--- config.mk ---
export PLATFORM = asap7
export DESIGN_NAME = gpi_conditioner
export DESIGN_NICKNAME = d
export VERILOG_FILES = /design/src/rtl/gpi_conditioner.sv
export SDC_FILE = /design/constraint.sdc
export NUM_CORES = 1
export LEC_CHECK = 0
export BUFFER_PORTS_ARGS = -buffer_cell BUFx2_ASAP7_75t_R
export CAP_MARGIN = 20
export CORE_MARGIN = 1.5
export CORE_UTILIZATION = 35
export CORNER = TC
export DETAILED_ROUTE_END_ITERATION = 16
export GPL_ROUTABILITY_DRIVEN = 0
export PLACE_DENSITY = 0.52
export REMOVE_ABC_BUFFERS = 1
export SLEW_MARGIN = 0
export SYNTH_ARGS = -nofsm -noshare
export SYNTH_HDL_FRONTEND = slang
export SYNTH_SLANG_ARGS = --single-unit
--- constraint.sdc ---
# times in ps, capacitances in fF
create_clock -name CLK -period 400 [get_ports CLK]
set_input_delay 60 -clock CLK [delete_from_list [all_inputs] [get_ports CLK]]
set_output_delay 60 -clock CLK [all_outputs]
set_load 1 [all_outputs]
--- src/rtl/gpi_conditioner.sv ---
// gpi_conditioner: per-bit 2-FF synchroniser, shared sample-tick prescaler and
// DB_SAMPLES-deep debounce filter feeding gpio_top gpi1/gpi2.
// Optional sticky rising-edge flags are built only when GPI_EDGE_CAPTURE_EN is defined.
module gpi_conditioner #(
   parameter int unsigned WIDTH      = 32,
   parameter int unsigned TICK_DIV   = 16,
   parameter int unsigned DB_SAMPLES = 4
) (
   input  logic             CLK,
   input  logic             RST,
   input  logic [WIDTH-1:0] raw_in,
   output logic [WIDTH-1:0] gpi_out,
   output logic             changed,
   output logic             sample_tick,
   input  logic [WIDTH-1:0] edge_clr,
   output logic [WIDTH-1:0] edge_flags
);

   localparam int unsigned CntW = (TICK_DIV > 1) ? $clog2(TICK_DIV) : 1;
   localparam logic [CntW-1:0] CntMax = CntW'(TICK_DIV - 1);

   logic [WIDTH-1:0]      s1_q, s2_q;
   logic [CntW-1:0]       cnt_q, cnt_d;
   logic                  tick_q;
   logic [DB_SAMPLES-1:0] hist_q [WIDTH];
   logic [DB_SAMPLES-1:0] hist_d [WIDTH];
   logic [WIDTH-1:0]      gpi_q, gpi_d;
   logic                  changed_q;

   // Two-stage synchroniser; nothing else looks at raw_in.
   always_ff @(posedge CLK or negedge RST) begin
      if (!RST) begin
         s1_q <= '0;
         s2_q <= '0;
      end else begin
         s1_q <= raw_in;
         s2_q <= s1_q;
      end
   end

   // Prescaler next state: wrap at TICK_DIV-1.
   always_comb begin
      cnt_d = cnt_q + CntW'(1);
      if (cnt_q == CntMax) cnt_d = '0;
   end

   // Prescaler and registered tick; tick is high the cycle after the wrap edge.
   always_ff @(posedge CLK or negedge RST) begin
      if (!RST) begin
         cnt_q  <= '0;
         tick_q <= 1'b0;
      end else begin
         cnt_q  <= cnt_d;
         tick_q <= (cnt_q == CntMax);
      end
   end

   // Shift histories on a tick and accept a level only once the new history is uniform.
   always_comb begin
      gpi_d = gpi_q;
      for (int i = 0; i < int'(WIDTH); i++) begin
         hist_d[i] = hist_q[i];
         if (tick_q) begin
            hist_d[i] = {hist_q[i][DB_SAMPLES-2:0], s2_q[i]};
            if (&hist_d[i]) begin
               gpi_d[i] = 1'b1;
            end else if (~|hist_d[i]) begin
               gpi_d[i] = 1'b0;
            end
         end
      end
   end

   // Debounce state, output word and change pulse.
   always_ff @(posedge CLK or negedge RST) begin
      if (!RST) begin
         hist_q    <= '{default: '0};
         gpi_q     <= '0;
         changed_q <= 1'b0;
      end else begin
         hist_q    <= hist_d;
         gpi_q     <= gpi_d;
         changed_q <= (gpi_d != gpi_q);
      end
   end

`ifdef GPI_EDGE_CAPTURE_EN
   logic [WIDTH-1:0] flags_q, flags_d;

   // Sticky rising-edge flags; a new rise beats a simultaneous clear.
   always_comb begin
      flags_d = (flags_q & ~edge_clr) | (gpi_d & ~gpi_q);
   end

   // Edge flag register.
   always_ff @(posedge CLK or negedge RST) begin
      if (!RST) begin
         flags_q <= '0;
      end else begin
         flags_q <= flags_d;
      end
   end

   assign edge_flags = flags_q;
`else
   logic unused_edge_clr;
   assign unused_edge_clr = ^edge_clr;
   assign edge_flags      = '0;
`endif

   assign gpi_out     = gpi_q;
   assign changed     = changed_q;
   assign sample_tick = tick_q;

endmodule

**After elaboration in Yosys (flattened, before gate mapping)**

Cells that the tools add are included.

- Reduce and logical (&&, ||, !) cells: 64
- Add/sub/neg operators: 1
- Muxes and demuxes: 97
- Eq/ne operators: 2

Operator list:

| cell | count |
|---|---|
| $reduce_and A4 Y1 | 32 |
| $reduce_or A4 Y1 | 32 |
| $mux W1 | 96 |
| $ne A32 B32 Y1 | 1 |
| $add A4 B1 Y4 const B | 1 |
| $eq A4 B4 Y1 const B | 1 |
| $mux W4 | 1 |

- Flip-flop bits (word level): 198
- Logic and storage cells: 202
- Output and inout bits: 66
- Bits of input ports: 66

**Depth between registers and ports, before layout**

Gate-level depths: netlist (run 1).

- Depth in word-level cells: 5
- Mapped depth: 7
- Mapped depth without buffers: 6

**Worst setup path after synthesis (run 1)**

Ideal clock, no wire load.

- Kind: register to register
- Start point: reg tick_q, in the netlist sample_tick
- End point: reg changed_q, in the netlist changed
- Data required time: 378.8 ps
- Cell stages (with the launch flop): 8
- Library setup time: 21.2 ps
- Slack: 125.5 ps
- Arrival time: 253.3 ps
- Cell sequence: DFFASRHQNx1 -> BUFx6f -> OR4x1 -> OA33x2 -> AND5x1 -> AND3x1 -> AND4x1 -> NAND2x1

- Longest elaborated chain between the ends: 2

RTL lines:

| item | line | RTL |
|---|---|---|
| start, declared | 24 | `logic tick_q;` |
| start signal, assigned | 54 | `tick_q <= (cnt_q == CntMax);` |
| $mux W1 | 63 | `if (tick_q) begin` |
| $ne A32 B32 Y1 * | 83 | `changed_q <= (gpi_d != gpi_q);` |
| end signal, assigned | 83 |  |
| end, declared | 28 | `logic changed_q;` |

Every way passes the cells marked *; elsewhere a longest branch is shown, timed or not.
A chain may end at the register's enable or synchronous reset.

**Worst setup path after layout (run 1)**

Ends and elaborated chain as after synthesis.

==> reports/summary.md, run 1 <==
The flow ran to the end, and the final reports show no timing, DRC or antenna violations. The tools report the maximum clock skew at final layout as 7.23 ps. After filler insertion, the fill cell instance count of the layout stands at 1871. The static leakage power was 103 nW; the area of the die was 488 µm². The cell count after synthesis came out at 805. The clock passes through at most 2 buffers.

Path category of the worst min-delay check: primary input to flip-flop. The logs give 0 for the number of antenna cells inserted and 1192 for the number of cells in the design after placement. During placement, the flow inserted port buffers numbering 67. The vias after detailed routing was 8248.

After global routing the overflow that remains totals 0. The tools report the number of remaining DRC errors as 0. The number of unique standard cell types used by synthesis is 25, and the buffer and inverter count on the worst path is 1. The run gives 0 as the final max-slew violation count.

The transition time at the pin with the least slew margin works out to 204 ps. The run gives 0.588 as the sequential share of the synthesized area. TritonCTS built the clock tree.

The run gives 132 as the number of I/O pins. Ranked by instance count, the synthesized netlist is headed by 198 x DFFASRHQNx1_ASAP7_75t_R, 118 x INVx1_ASAP7_75t_R, 86 x NAND2x1_ASAP7_75t_R, 65 x OA21x2_ASAP7_75t_R, 57 x BUFx2_ASAP7_75t_R. For the worst setup path, the data required time is 467 ps. After detailed routing, the average wire length per cell comes to 1.82 µm. The worst setup path is captured at a flip-flop. For the final worst-path setup slack, the log shows 17.9 ps. For the number of global-route vias before repair, the log shows 7613.

Gate family responsible for the most delay along the worst path: simple AND/OR/NAND/NOR gates. The number of hold violations in the final report came out at 0. Derived from the worst setup path, the maximum achievable clock frequency is 2620 MHz. The largest fanout of any net on the critical path is 126.

The mapped netlist covers 128 µm². The number of DRC violations after detailed-routing iteration 0 came out at 219. The worst-case IR drop observed on VDD is 0.00262 V. In the final timing run, aggregate negative setup slack is 0 ps. The global-route wire length before repair was 3790 µm; the vertical die dimension was 22.1 µm.

The worst slack at placement was 64.3 ps; the post-detailed-placement half-perimeter wirelength was 1610 µm. The largest total area in the synthesized netlist belongs to DFFASRHQNx1_ASAP7_75t_R. The first TritonRoute pass finished after 2 iterations. The fraction of post-synthesis cell area in the top cell type by area was 0.588. The overall power is 0.00103 W, and the register bit total from synthesis is 198. Setup violations remaining at the end of the flow were counted as 0. The tools report the count of antenna-violating nets left after detailed routing as 0.

The final cell count without fillers is 1314, and the post-CTS clock slew at the launch and capture registers of the worst setup and hold paths is 19 ps. Classification of the worst setup path: flip-flop to flip-flop. After floorplanning, the core was sized to cover 360 µm². The buffers inserted during post-CTS setup optimization came out at 0.

Setup repair after global routing left no endpoint under its margin. The top flip-flop cell by instance count after synthesis is DFFASRHQNx1_ASAP7_75t_R. The slowest library cell on the worst path is DFFASRHQNx1_ASAP7_75t_R. Fraction of layout instances using a drive strength above 1: 0.265. By area the synthesized netlist is led by DFFASRHQNx1_ASAP7_75t_R 59%, NAND2x1_ASAP7_75t_R 5.9%, OA21x2_ASAP7_75t_R 5.2%. After detailed routing, the number of vias per cell comes to 6.28. The share of the cycle needed by the critical path after routing was 0.955.

Entering global routing, the biggest net connects 127 pins. For the worst-skew pair, the clock arrives at the later sink with an insertion delay of 90 ps. Mean instance size in the synthesized netlist: 0.158 µm². The horizontal extent of the die is 22.1 µm, and the initial cell density of the core is 0.354. The tool flagged a number of max-cap violations equal to 0. Subtracting the final worst setup slack from the clock period gives 382 ps. Stage delay of the slowest cell on the critical path: 75 ps. The signal on the critical path passes through BUFx24, OR4x1, OA33x2, AND5x1, AND3x1, AND4x1, NAND2x1.

Wires add up to 2390 µm. The clock sink count was 198. Cell with the most instances after synthesis: DFFASRHQNx1_ASAP7_75t_R.

The relative slew slack is 0.363, and the yosys synthesis warning count is 1. Counting the buffers created by CTS gives 17. The initialized floorplan defines 70 standard-cell rows. STA classifies the critical path startpoint as a flip-flop. CTS built an H-tree with a depth of 4.

For the total global-route track usage, the log shows 0.0601. The area overhead of the layout relative to synthesis is 22.0%, and the proportion of synthesized flip-flops having asynchronous set or reset is 1.00. The tree is rooted in a BUFx4_ASAP7_75t_R. For the critical path arrival, the log shows 449 ps.

For this design the ratio of total power to cell area is 6610 nW/µm². The tools report the net count reported at finish as 1227.
[stage by stage]
stage               utilization  hold slack, ps  instance area (µm²)
floorplan                     -            38.8                  133
global placement          0.399            47.3                  144
detailed placement        0.399            47.1                  144
CTS                       0.428           0.178                  154
global route              0.432           0.155                  156
finish                    0.432            6.44                  156
[layout make-up]
type,count,area (µm²),area share
sequential,198,75.1,0.482
multi-input combinational,425,42.6,0.274
timing repair buffer,171,13.3,0.0854
tie,230,10.1,0.0646
inverter,118,5.23,0.0336
clock buffer,24,4.61,0.0296
tap,140,4.08,0.0262
clock inverter,8,0.714,0.00459
[flip-flops by register name, indices dropped and copies added, names as in the netlist]
register     cells
hist_q          96
gpi_out         32
s1_q            32
s2_q            32
cnt_q            4
changed          1
sample_tick      1
[path summary, 6_finish.rpt]
check,from,end,slack (ps),depth (start not counted)
max in group asynchronous,RST,hist_q[102],266,4
setup reg to reg,sample_tick,changed,18,7
min in group asynchronous,RST,hist_q[54],15,3
hold reg to reg,s1_q[18],s2_q[18],42,1
setup / recovery,sample_tick,changed,18,7
hold / removal,raw_in[0],s1_q[0],6,3
[routing by layer]
metal / GRT usage / up-vias / wire, µm
M7: 0 / - / 0
M6: 0 / 0 / 0
M5: 0.0153 / 0 / 67
M4: 0.0224 / 70 / 145
M3: 0.118 / 277 / 1170
M2: 0.139 / 4745 / 1010
M1: - / 3156 / -
[power breakdown]
| group | switching (W) | total [W] | internal (W) |
|---|---|---|---|
| sequential | 0.0000248 | 0.000481 | 0.000456 |
| clock | 0.000217 | 0.000462 | 0.000245 |
| combinational | 0.0000480 | 0.0000861 | 0.0000380 |
[cells by family after synthesis]
family | synth area share
AOI/OAI and AO/OA | 0.141
xor gates and xnor gates | 0.00251
buffers and inverters | 0.0769
DFF | 0.588
other | 0.000686
and+or+nand+nor | 0.191
[cell usage in the layout (no fill, tap or decap), drive strengths merged, types with 2 or more instances in the layout]
| cell type | n |
|---|---|
| DFFASRHQN | 198 |
| TIEHI | 198 |
| BUF | 195 |
| INV | 126 |
| NAND2 | 86 |
| OA21 | 65 |
| AOI21 | 47 |
| OR3 | 35 |
| AO21 | 33 |
| AND2 | 33 |
| OR4 | 32 |
| TIELO | 32 |
| AND4 | 30 |
| OR5 | 21 |
| OAI21 | 18 |
| NAND3 | 6 |
| OA33 | 6 |
| AND3 | 5 |
| AND5 | 3 |
| XOR2 | 2 |
[repair_timing]
action | 4_1_cts | 5_1_grt
resized for setup | 1 | 3
endpoints found under the setup margin | 1 | 1
pin swaps | 0 | 0
hold buffers | 68 | 22
endpoints found under the hold margin | 78 | 22
[worst reg2reg max path: stages, from the launching register on]
cell	delay (ps)
DFFASRHQNx1_ASAP7_75t_R	75
BUFx24_ASAP7_75t_R	42
OR4x1_ASAP7_75t_R	130
OA33x2_ASAP7_75t_R	42
AND5x1_ASAP7_75t_R	23
AND3x1_ASAP7_75t_R	15
AND4x1_ASAP7_75t_R	20
NAND2x1_ASAP7_75t_R	14
(Power assumes the default switching activity.)
==> run 2: changes to the inputs <==
- CORE_ASPECT_RATIO: unset -> 0.7
- PLACE_DENSITY: 0.52 -> 0.61
==> reports/summary.md, run 2 (synthesized netlist as in run 1, its figures left out) <==
The run finished with clean final reports. The worst setup path is captured at a primary output. Setup violations remaining at the end of the flow were counted as 0. The area of the die is 490 µm². The routed length on M2 was 961 µm. After clock tree synthesis, the clock-pin slew on the worst setup and hold paths is 15 ps. The relative slew slack is 0.482.

The detail route stage leaves a number of antenna-violating nets equal to 0. The register with the most flip-flops in the layout has 96 of them. For this run, the post-layout net count is 1200. Path category of the worst min-delay check: primary input to async pin. The design draws 0.00113 W. For the number of antenna cells inserted, the log shows 0. The logs give 0.358 for the initial cell density of the core and 198 for the clock sink count. The wire length per cell came out at 1.81 µm. In this run the most used layer during global routing was M2.

The routed layout has 8200 vias. The register with the highest flop count is hist_q. The run gives 217 as the number of DRC violations after detailed-routing iteration 0. Entering global routing, the biggest net connects 117 pins. For the fill cell total of the finished layout, the log shows 1738.

The tools report the global-route wire length before repair as 3650 µm. For the number of hold violations in the final report, the log shows 0. The global routing usage on M4 came out at 0.0223.

After detailed routing, the total wire length is 2280 µm. The share of the cycle needed by the critical path after routing was 0.940. TritonCTS built the clock tree.

The total global-route track usage is 0.0572. The post-detailed-route via-to-cell ratio was 6.49. In the routed design, unresolved DRC markers number 0. In the layout the commonest cells are 198 x DFFASRHQNx1_ASAP7_75t_R, 198 x TIEHIx1_ASAP7_75t_R, 132 x BUFx2_ASAP7_75t_R. The run gives 0 ps as the summed negative setup slack over all endpoints.

In this run the count of I/O pins placed on the die edge is 132. The worst register-to-register path ends at changed. The worst register-to-register path has a setup slack of 33 ps. In this run the vertical extent of the chip is 19.0 µm. The final max-slew violation count is 0, and the power per cell area is 7310 nW/µm². Buffers placed on the I/O ports in this run total 67. The final critical path time including I/O delays and setup came out at 376 ps.

The maximum number of buffers from clock root to sink is 2, and the largest fanout of any net on the critical path is 19. Summed over all nets, wire length on M4 after detailed routing comes to 186 µm. The largest vdd supply drop came out at 0.00393 V.

CTS placed an instance of BUFx8_ASAP7_75t_R at the clock tree root. For the critical path arrival, the log shows 316 ps. The number of rows in the core area is 58, and the residual overflow from global routing is 0.

For the worst flop-to-flop path, the logic depth is 7. The logs give 4 for the detailed-routing iteration count for the pre-antenna-repair pass and 9.09 ps for the maximum clock skew at final layout. The tools report the static leakage power as 104 nW. For the maximum clock frequency, the log shows 2660 MHz.

Setup repair after global routing left no endpoint under its margin. In the detailed route, the total length drawn on M3 is 1050 µm. The M3 capacity usage during global routing is 0.102.

TritonCTS created 17 clock buffers. The wire-length estimate of the detail-placed layout is 1600 µm. Across the run, the number of max-cap violations was 0. The transition time at the pin with the least slew margin works out to 166 ps.

Fraction of layout instances using a drive strength above 1: 0.248. The kind of start point of the critical path was a flip-flop. In this run the critical register-to-register path is launched from sample_tick. The logs give 357 µm² for the floorplan core area and 7286 for the number of global-route vias before repair. The M2 global-route usage is 0.141. The run gives 0 as the buffers inserted during post-CTS setup optimization. The clock latency reported for the late side of the worst-skew pair is 83 ps. The die is 25.8 µm wide. The logs give 65 for the number of buffers inserted by hold repair at cts and 0 for the count of cells resized by post-cts repair.

The run gives 340 ps as the data required time at the worst endpoint. Classification of the worst setup path: flip-flop to primary output. The clock tree synthesis step divided the H-tree into 4 levels. The area growth from synthesis to layout is 21.5%.
## run 2: cell count changes in the layout (fill, tap and decap cells not counted), moves of 2 or more
cell                 delta
BUFx16f_ASAP7_75t_R    +16
INVx5_ASAP7_75t_R       +3
BUFx3_ASAP7_75t_R       -5
BUFx10_ASAP7_75t_R     -18
BUFx2_ASAP7_75t_R      -25
BUFx6f_ASAP7_75t_R      +2
## run 2: cell type report
class,count,area [µm²],share of cell area
Clock buffer,20,5.76,0.0372
Sequential cell,198,75.1,0.484
Clock inverter,12,1.36,0.00875
Multi-Input combinational cell,425,42.6,0.275
Tap cell,116,3.38,0.0218
Tie cell,230,10.1,0.0649
Timing Repair Buffer,144,11.5,0.0744
Inverter,118,5.19,0.0335
## run 2: critical path, stage by stage (launching register included)
cell and delay, ps:
DFFASRHQNx1_ASAP7_75t_R 83, INVx3_ASAP7_75t_R 46, BUFx6f_ASAP7_75t_R 37, BUFx3_ASAP7_75t_R 36, BUFx2_ASAP7_75t_R 27
## run 2: where the power goes
part / internal [W] / switching (W)
Combinational: 0.0000352 / 0.0000469
Sequential: 0.000458 / 0.0000250
Clock: 0.000320 / 0.000248
Total: 0.000814 / 0.000320
## run 2: stage by stage
step                hold slack (ps)   util  cells  cell area [µm²]  setup WS, ps
floorplan                      38.8      -    971              133         -1050
global placement               47.0  0.401   1166              143          52.7
detailed placement             46.9  0.401   1166              143          48.8
CTS                            8.81  0.434   1263              155          19.7
global route                   3.36  0.434   1263              155          11.1
finish                         3.84  0.434   1263              155          24.1
## run 2: worst max-delay path by stage
stage                startpoint          end  slack [ps]
global route        sample_tick  sample_tick          11
finish              sample_tick  sample_tick          24
floorplan           sample_tick      changed       -1050
global placement    sample_tick      changed          53
CTS                 sample_tick  sample_tick          20
detailed placement  sample_tick      changed          49
## run 2: routing by layer
layer / part of all wire / vias up
M7: 0 / -
M6: 0 / 0
M5: 0.035 / 0
M4: 0.082 / 81
M3: 0.46 / 374
M2: 0.42 / 4643
M1: - / 3102
==> run 3: changes to the inputs <==
- RECOVER_POWER: unset -> 50
==> reports/summary.md, run 3 (synthesized netlist as in run 1, its figures left out) <==
Number of antenna cells inserted: 0. In this run the worst hold path is classified as primary input to flip-flop. The post-CTS clock slew at the launch and capture registers of the worst setup and hold paths is 16 ps. The run gives 0 as the setup-violating endpoint count in the final report. Counting instances, the worst hold path has a depth of 3. In this run the core area contains 58 standard-cell rows.

The worst reg-to-reg path cell count was 7; the number of maximum-capacitance violations was 0. The clock period could shrink to 376 ps. Of all nets on the critical path, the largest fanout is 19. Fraction of layout instances using a drive strength above 1: 0.248. The tools report the hold path endpoint as s1_q[19]. For the power share of the clock group, the log shows 0.501. For the power dissipated by switching net loads, the log shows 0.000320 W.

STA puts the critical path data required time at 340 ps. Using the TritonRoute via totals, the vias-per-cell ratio works out to 6.57. The logs give 0.072 for the combinational share of power and 0.000813 W for the internal power.

TritonCTS built the clock tree. The residual overflow from global routing is 0. The number of global-route vias before repair came out at 7286. The classification of the worst setup path was flip-flop to primary output.

For the pin with the worst max-slew slack, the measured transition is 301 ps. For the total global-route track usage, the log shows 0.0572. Net count reported at finish: 1200.

The run finished with clean final reports. Once the clock tree was built, the resizer swapped 0 gates to a different size. VDD sags by at most 0.00392 V.

The overall routed net length came out at 2290 µm. The register with the highest flop count is hist_q. The share of the cycle needed by the critical path after routing is 0.941, and the number of I/O pins is 132. Compared with the post-synthesis result, the final layout area differs by 21.2%.

The tools report the share of the core filled with cells as 0.433. The number of hold violations in the final report came out at 0. Setup repair after global routing left no endpoint under its margin. Derived from the worst setup path, the maximum achievable clock frequency is 2660 MHz. Across the routed clock network, the largest skew measured is 9.17 ps. The detailed router finished its first iteration with 216 violations. Dividing the detail-routed wire length by the instance count gives 1.81 µm. The static leakage power is 104 nW, and the flip-flop count of the largest register after layout is 96. The die is 25.8 µm wide. STA classifies the critical path endpoint as a primary output. No sink is reached through more buffers than the 2 on the longest clock path. The floorplan step defined a die boundary enclosing 490 µm².

The global-route wire length before repair is 3650 µm, and the detailed-routing iteration count for the pre-antenna-repair pass is 4. The startpoint of the worst-slack reg-to-reg timing path was sample_tick. The kind of start point of the critical path is a flip-flop. The later pin in the worst-skew pair is clocked with a latency of 83 ps. The share of power burned in registers is 0.427, and the final max-slew violation count is 0. The initial cell density of the core is 0.358, and the post-detailed-placement half-perimeter wirelength is 1600 µm. The die is 19.0 µm tall. The count of cells in the finished layout, fillers not included, comes to 1263. STA puts the critical path data arrival time at 316 ps. In this run the critical register-to-register path is captured at changed. The power per cell area came out at 7320 nW/µm². The count of antenna-violating nets left after detailed routing was 0; the count of buffers inserted at the top-level ports was 67. The switching share of power was 0.282; the relative slew slack was 0.0585. The logs give 8294 for the vias after detailed routing and 4 for the H-tree depth reported by CTS. The logs give 17 for the number of buffers added by the clock tree synthesis step and 31 ps for the worst setup slack for register-to-register paths.

The startpoint identified for the worst hold timing path is raw_in[19]. Entering global routing, the biggest net connects 117 pins. For this run, design rule violations remaining after detail routing come to 0. In the layout the commonest cells are 198 x DFFASRHQNx1_ASAP7_75t_R, 198 x TIEHIx1_ASAP7_75t_R, 136 x BUFx2_ASAP7_75t_R. The number of cells in the design after placement is 1166, and the floorplan core area is 357 µm².

The clock drives 198 sinks. The root buffer cell chosen for the clock tree is BUFx8_ASAP7_75t_R.
run 3: power by group through the flow:
| stage | Clock [W] | Combinational (W) | Sequential (W) |
|---|---|---|---|
| 2_1_floorplan | 0 | 0.0000502 | 0.000489 |
| 3_3_place_gp | 0 | 0.0000704 | 0.000492 |
| 3_5_place_dp | 0 | 0.0000711 | 0.000492 |
| 4_1_cts | 0.000577 | 0.0000819 | 0.000484 |
| 5_1_grt | 0.000595 | 0.0000875 | 0.000485 |
| 6_report | 0.000568 | 0.0000811 | 0.000484 |
run 3: timing repair:
action | in CTS | in global routing
setup buffers | 0 | 0
hold endpoints to repair | 44 | 0
hold buffers | 65 | 0
run 3: worst max-delay path, stage by stage, from the launching register on:
cell and delay [ps]:
DFFASRHQNx1_ASAP7_75t_R 83, INVx3_ASAP7_75t_R 46, BUFx6f_ASAP7_75t_R 37, BUFx3_ASAP7_75t_R 35, BUFx2_ASAP7_75t_R 27
run 3: metrics by stage:
step                TNS [ps]  hold WS (ps)  setup slack (ps)  area, µm²  total power, W
floorplan             -82938          38.8             -1050        133        0.000539
finish                     0          11.7              23.7        155         0.00113
CTS                        0          8.81              19.7        155         0.00114
global route               0          8.81              11.1        155         0.00117
detailed placement         0          46.9              48.8        143        0.000563
global placement           0          47.0              52.7        143        0.000563
run 3: area by class of cell:
class,count,area [µm²]
clock buffer,20,5.76
tap,116,3.38
inverter,118,5.19
clock inverter,12,1.36
tie,230,10.1
multi-input combinational,425,42.6
fill,1745,202
timing repair buffer,144,11.2
sequential,198,75.1
run 3: worst max path at each step:
stage | start | to | slack (ps)
floorplan | sample_tick | changed | -1050
global placement | sample_tick | changed | 53
detailed placement | sample_tick | changed | 49
CTS | sample_tick | sample_tick | 20
global route | sample_tick | sample_tick | 11
finish | sample_tick | sample_tick | 24
run 3: routing by layer:
layer / vias up / routed length, µm / track usage
M7: - / 0 / 0
M6: 0 / 0 / 0
M5: 0 / 80 / 0.0170
M4: 81 / 189 / 0.0223
M3: 400 / 1060 / 0.102
M2: 4711 / 957 / 0.141
M1: 3102 / - / -
